[src/rtl/loopback_inc_engine.sv]
`timescale 1ns/1ps
// loopback_inc_engine: returns v+1 with the request tag echoed, through a
// one-entry stage register feeding a response FIFO. Requests are only
// accepted while stage + FIFO occupancy leaves a free slot, so the
// stage-to-FIFO push never needs to stall.
module loopback_inc_engine #(
  parameter int WIDTH    = 32,
  parameter int ID_WIDTH = 8,
  parameter int DEPTH    = 4
) (
  input  logic                clock,
  input  logic                reset_n,
  input  logic                req_valid,
  output logic                req_ready,
  input  logic [WIDTH-1:0]    req_data,
  input  logic [ID_WIDTH-1:0] req_id,
  output logic                rsp_valid,
  input  logic                rsp_ready,
  output logic [WIDTH-1:0]    rsp_data,
  output logic [ID_WIDTH-1:0] rsp_id,
  output logic                rsp_ovf,
  output logic                busy,
  output logic [15:0]         count
);

  localparam int PW = (DEPTH > 1) ? $clog2(DEPTH) : 1;
  localparam int CW = $clog2(DEPTH) + 1;
  localparam logic [CW-1:0]    DEPTH_C = CW'(DEPTH);
  localparam logic [WIDTH-1:0] MAX_POS = {1'b0, {(WIDTH-1){1'b1}}};

  logic                s1_valid;
  logic [WIDTH-1:0]    s1_data;
  logic [ID_WIDTH-1:0] s1_id;
  logic                s1_ovf;

  logic [WIDTH-1:0]    mem_data [DEPTH];
  logic [ID_WIDTH-1:0] mem_id   [DEPTH];
  logic                mem_ovf  [DEPTH];

  logic [PW-1:0] wr_ptr;
  logic [PW-1:0] rd_ptr;
  logic [CW-1:0] fifo_count;
  logic [CW-1:0] occupancy;

  logic accept;
  logic push;
  logic pop;

  // Credit check looks only at local state, never at rsp_ready.
  assign occupancy = fifo_count + CW'(s1_valid);
  assign req_ready = reset_n && (occupancy < DEPTH_C);
  assign accept    = req_valid && req_ready;
  assign push      = s1_valid;
  assign rsp_valid = (fifo_count != '0);
  assign pop       = rsp_valid && rsp_ready;
  assign busy      = s1_valid || (fifo_count != '0);

  // Head fields are forced to zero when the FIFO is empty so that stale
  // memory contents never show (including during reset).
  assign rsp_data = rsp_valid ? mem_data[rd_ptr] : '0;
  assign rsp_id   = rsp_valid ? mem_id[rd_ptr]   : '0;
  assign rsp_ovf  = rsp_valid ? mem_ovf[rd_ptr]  : 1'b0;

  // Stage 1: compute v+1 and the signed-overflow flag for each accepted request.
  always_ff @(posedge clock or negedge reset_n) begin
    if (!reset_n) begin
      s1_valid <= 1'b0;
      s1_data  <= '0;
      s1_id    <= '0;
      s1_ovf   <= 1'b0;
    end else begin
      s1_valid <= accept;
      if (accept) begin
        s1_data <= req_data + WIDTH'(1);
        s1_id   <= req_id;
        s1_ovf  <= (req_data == MAX_POS);
      end
    end
  end

  // FIFO storage: written from stage 1 whenever it holds an entry.
  always_ff @(posedge clock) begin
    if (push) begin
      mem_data[wr_ptr] <= s1_data;
      mem_id[wr_ptr]   <= s1_id;
      mem_ovf[wr_ptr]  <= s1_ovf;
    end
  end

  // FIFO pointers and occupancy; pointers wrap naturally since DEPTH is a power of two.
  always_ff @(posedge clock or negedge reset_n) begin
    if (!reset_n) begin
      wr_ptr     <= '0;
      rd_ptr     <= '0;
      fifo_count <= '0;
    end else begin
      if (push) begin
        wr_ptr <= wr_ptr + PW'(1);
      end
      if (pop) begin
        rd_ptr <= rd_ptr + PW'(1);
      end
      case ({push, pop})
        2'b10:   fifo_count <= fifo_count + CW'(1);
        2'b01:   fifo_count <= fifo_count - CW'(1);
        default: fifo_count <= fifo_count;
      endcase
    end
  end

  // Delivered-response counter, saturating at all ones.
  always_ff @(posedge clock or negedge reset_n) begin
    if (!reset_n) begin
      count <= '0;
    end else if (pop && (count != 16'hFFFF)) begin
      count <= count + 16'd1;
    end
  end

endmodule
[config.mk]
export PLATFORM = asap7
export DESIGN_NAME = loopback_inc_engine
export DESIGN_NICKNAME = d
export VERILOG_FILES = /design/src/rtl/loopback_inc_engine.sv
export SDC_FILE = /design/constraint.sdc
export NUM_CORES = 1
export LEC_CHECK = 0
export BUFFER_PORTS_ARGS = -buffer_cell BUFx2_ASAP7_75t_R
export CAP_MARGIN = 0
export CORE_ASPECT_RATIO = 2
export CORE_MARGIN = 2
export CORE_UTILIZATION = 65
export CORNER = WC
export DETAILED_ROUTE_END_ITERATION = 7
export GPL_TIMING_DRIVEN = 0
export PLACE_DENSITY_LB_ADDON = 0.05
export SETUP_SLACK_MARGIN = 10.0
export SLEW_MARGIN = 15
export SYNTH_ARGS = -nofsm -noshare
export SYNTH_HDL_FRONTEND = slang
export SYNTH_SLANG_ARGS = --single-unit
[constraint.sdc]
# times in ps, capacitances in fF
create_clock -name clock -period 876 [get_ports clock]
set_input_delay 131.4 -clock clock [delete_from_list [all_inputs] [get_ports clock]]
set_output_delay 131.4 -clock clock [all_outputs]
set_load 3 [all_outputs]
==> results_dict.tcl <==
set metrics [dict create \
    postCtsResizedCells 0 \
    yosysWarnings 1 \
    hold_ws_ps 16.74 \
    final_cell_mix "NAND2x1, BUFx2, DFFHQNx1" \
    grt_pass1_wl_mm 5.518 \
    wl_m4_um 387 \
    ys_seq_elements 229 \
    core_um2 242.1 \
    grt_use_total 0.1066 \
    vdd_ir_drop_max_mv 5.150 \
    vias_per_cell 7.187 \
    drtAntennaViolNets 0 \
    ys_top_cells_by_area "DFFHQNx1, DFFASRHQNx1, NAND2x1" \
    setup_violations 0 \
    min_period_ps 653.8 \
    cts_setup_buffers 0 \
    arrival_ps 522 \
    hold_class "primary input to async pin" \
    internal-power_uw 796.8 \
    crit_path_top_delay_cell "DFFASRHQNx1" \
    drt-m2-wl_mm 1.117 \
    critPathCaptureType "output port" \
    grt_pass1_vias 10260 \
    io_pins 104 \
    combPwrFrac 0.450 \
    layout-drive-gt1-share 0.4194 \
    cts.reportedPaths.clkPinSlew_ps 26 \
    postSynthCellCount 1182 \
    num_antenna_cells 0 \
    synth-seq-area-share 0.4490 \
    tightest_slew_ps 127.7 \
    maxSlewHeadroom 0.6008 \
    dieWidth_um 15.14 \
    cts_tree "built" \
    status "finished clean" \
    dpl.hpwl_mm 2.647 \
    cts_root_buffer "BUFx8" \
    p_switching_uw 432.6 \
    cpLargestDelayFamily "buffers and inverters" \
    wl_mm 3.607 \
    synthToLayoutAreaGrowth_pct 12.96 \
    grt_max_degree 33 \
    maxCapViolCount 0 \
    critPathRequiredTime_ps 745 \
    crit_path_max_incr_delay_ps 104 \
    rows 81 \
    wl_per_cell_um 2.353 \
    wl_m3_mm 2.011 \
    yosys_most_used_dff "DFFHQNx1" \
    io_buffers 103 \
    finish.net_count 1410 \
    rsz0062_at_grt "no" \
    fin_skew_ps 10.50 \
    power_density_nw_per_um2 6755 \
    die_area_um2 397.9 \
    finalSetupTns_ps 0 \
    synth.largest_area_cell "DFFHQNx1" \
    clkLatencyLatePin_ps 114 \
    crit_fanout 10 \
    synth.top_cell.area_share 0.2963 \
    path_cells "BUFx2, BUFx2, NAND2x1, OA211x2, OA21x2, BUFx2" \
    crit_type "register to output port" \
    max_freq_mhz 1530 \
    critPathLaunchType "register" \
    syn_area_per_cell_um2 0.1365 \
    maxSlewViolCount 0 \
    overflow 0 \
    cts-buffers-inserted 13 \
    cts_sinks 229 \
    clockBufferDepth 3 \
    hold_buffers 0 \
    path_buf_inv 3 \
    synth_cell_types 30 \
    final_common_cell "NAND2x1" \
    post-route-period-util 0.7463 \
    routabilityCongestion 0.5941 \
    die_y_um 26.28 \
    drc 0 \
    htree_levels 1 \
    vias 11020 \
    critical_path_depth 6 \
    initial_core_util 0.6666 \
    seqPwrFrac 0.409 \
    cp_common_cell "BUFx2" \
    p_leak_nw 1970 \
    postSynth.asyncResetShare 0.2838 \
    synth_area_um2 161.4 \
    clockPowerShare 0.142 \
    first_iter_violations 239 \
    hold_violations 0 \
    dr.pass1.iters 4 \
    rr_worst_depth 6 \
    sw_frac_of_total 0.3513 \
]
## registers in the layout (all words and copies together) (netlist names)
signal,cells
s1_data,32
push,1
wr_ptr,2
s1_id,8
mem_data,128
count,16
rd_ptr,2
fifo_count,3
mem_ovf,4
s1_ovf,1
mem_id,32
## layer usage
metal	part of all wire	track usage	vias up
M4	0.11	0.02883	74
M7	0	0	-
M2	0.31	0.2099	6120
M3	0.56	0.2498	617
M5	0.025	0.02250	2
M1	-	-	4205
M6	0	0	0
## final timing paths
check | slack [ps] | endpoint | from
max in group asynchronous | 734 | s1_data[2] | reset_n
worst max-delay path | 222 | rsp_id[7] | rd_ptr[0]
worst min-delay path | 17 | count[1] | reset_n
worst max register to register | 360 | s1_data[25] | fifo_count[0]
worst min register to register | 78 | mem_data[0][20] | mem_data[0][20]
min in group clock | 46 | s1_id[2] | req_id[2]
## power by group through the flow
stage	combinational, mW	clock [mW]	sequential, mW
after floorplan	0.436	0	0.500
after global placement	0.548	0	0.510
after detailed placement	0.553	0	0.511
after CTS	0.557	0.175	0.503
after global routing	0.580	0.181	0.509
final	0.554	0.174	0.503
## cell usage after synthesis, types with 16 or more instances
master,number
NAND2x1,201
INVx1,108
OA211x2,82
NOR2x1,20
AND3x1,19
BUFx2,75
XNOR2x2,16
OA21x2,161
AND4x1,19
XOR2x2,21
AOI21x1,91
DFFASRHQNx1,65
AND2x2,88
DFFHQNx1,164
## cells by family (layout without fill, tap and decap cells)
| family | Yosys count | after routing | synth area share |
|---|---|---|---|
| AOI/OAI and AO/OA | 349 | 349 | 0.2355 |
| xor gates and xnor gates | 40 | 40 | 0.04002 |
| buffers and inverters | 185 | 310 | 0.06405 |
| DFF | 229 | 229 | 0.4490 |
| other | 1 | 65 | 0.0002710 |
| and+or+nand+nor | 378 | 378 | 0.2111 |
## final cells by class
cell class	count	area, um^2
plain buffers	76	5.555
tie cells	65	2.843
clock inverters	2	0.4520
inverters	109	4.782
well taps	162	4.724
repair buffers	105	8.179
clock buffers	18	4.768
flip-flops and latches	229	72.46
multi-input cells	767	78.54
fillers	1294	59.79
## metrics by stage
stage | total power [mW] | setup WS [ps] | instances | cell area [um^2] | utilization
after floorplan | 0.9358 | 416.9 | 1246 | 164.2 | -
after global placement | 1.058 | 200.2 | 1511 | 176.4 | 0.7287
after detailed placement | 1.065 | 334.1 | 1513 | 177.1 | 0.7315
after CTS | 1.235 | 226.6 | 1533 | 182.3 | 0.7530
after global routing | 1.270 | 209.9 | 1533 | 182.3 | 0.7530
final | 1.231 | 222.2 | 1533 | 182.3 | 0.7530
Note: power is estimated with default switching activity, not from simulation.
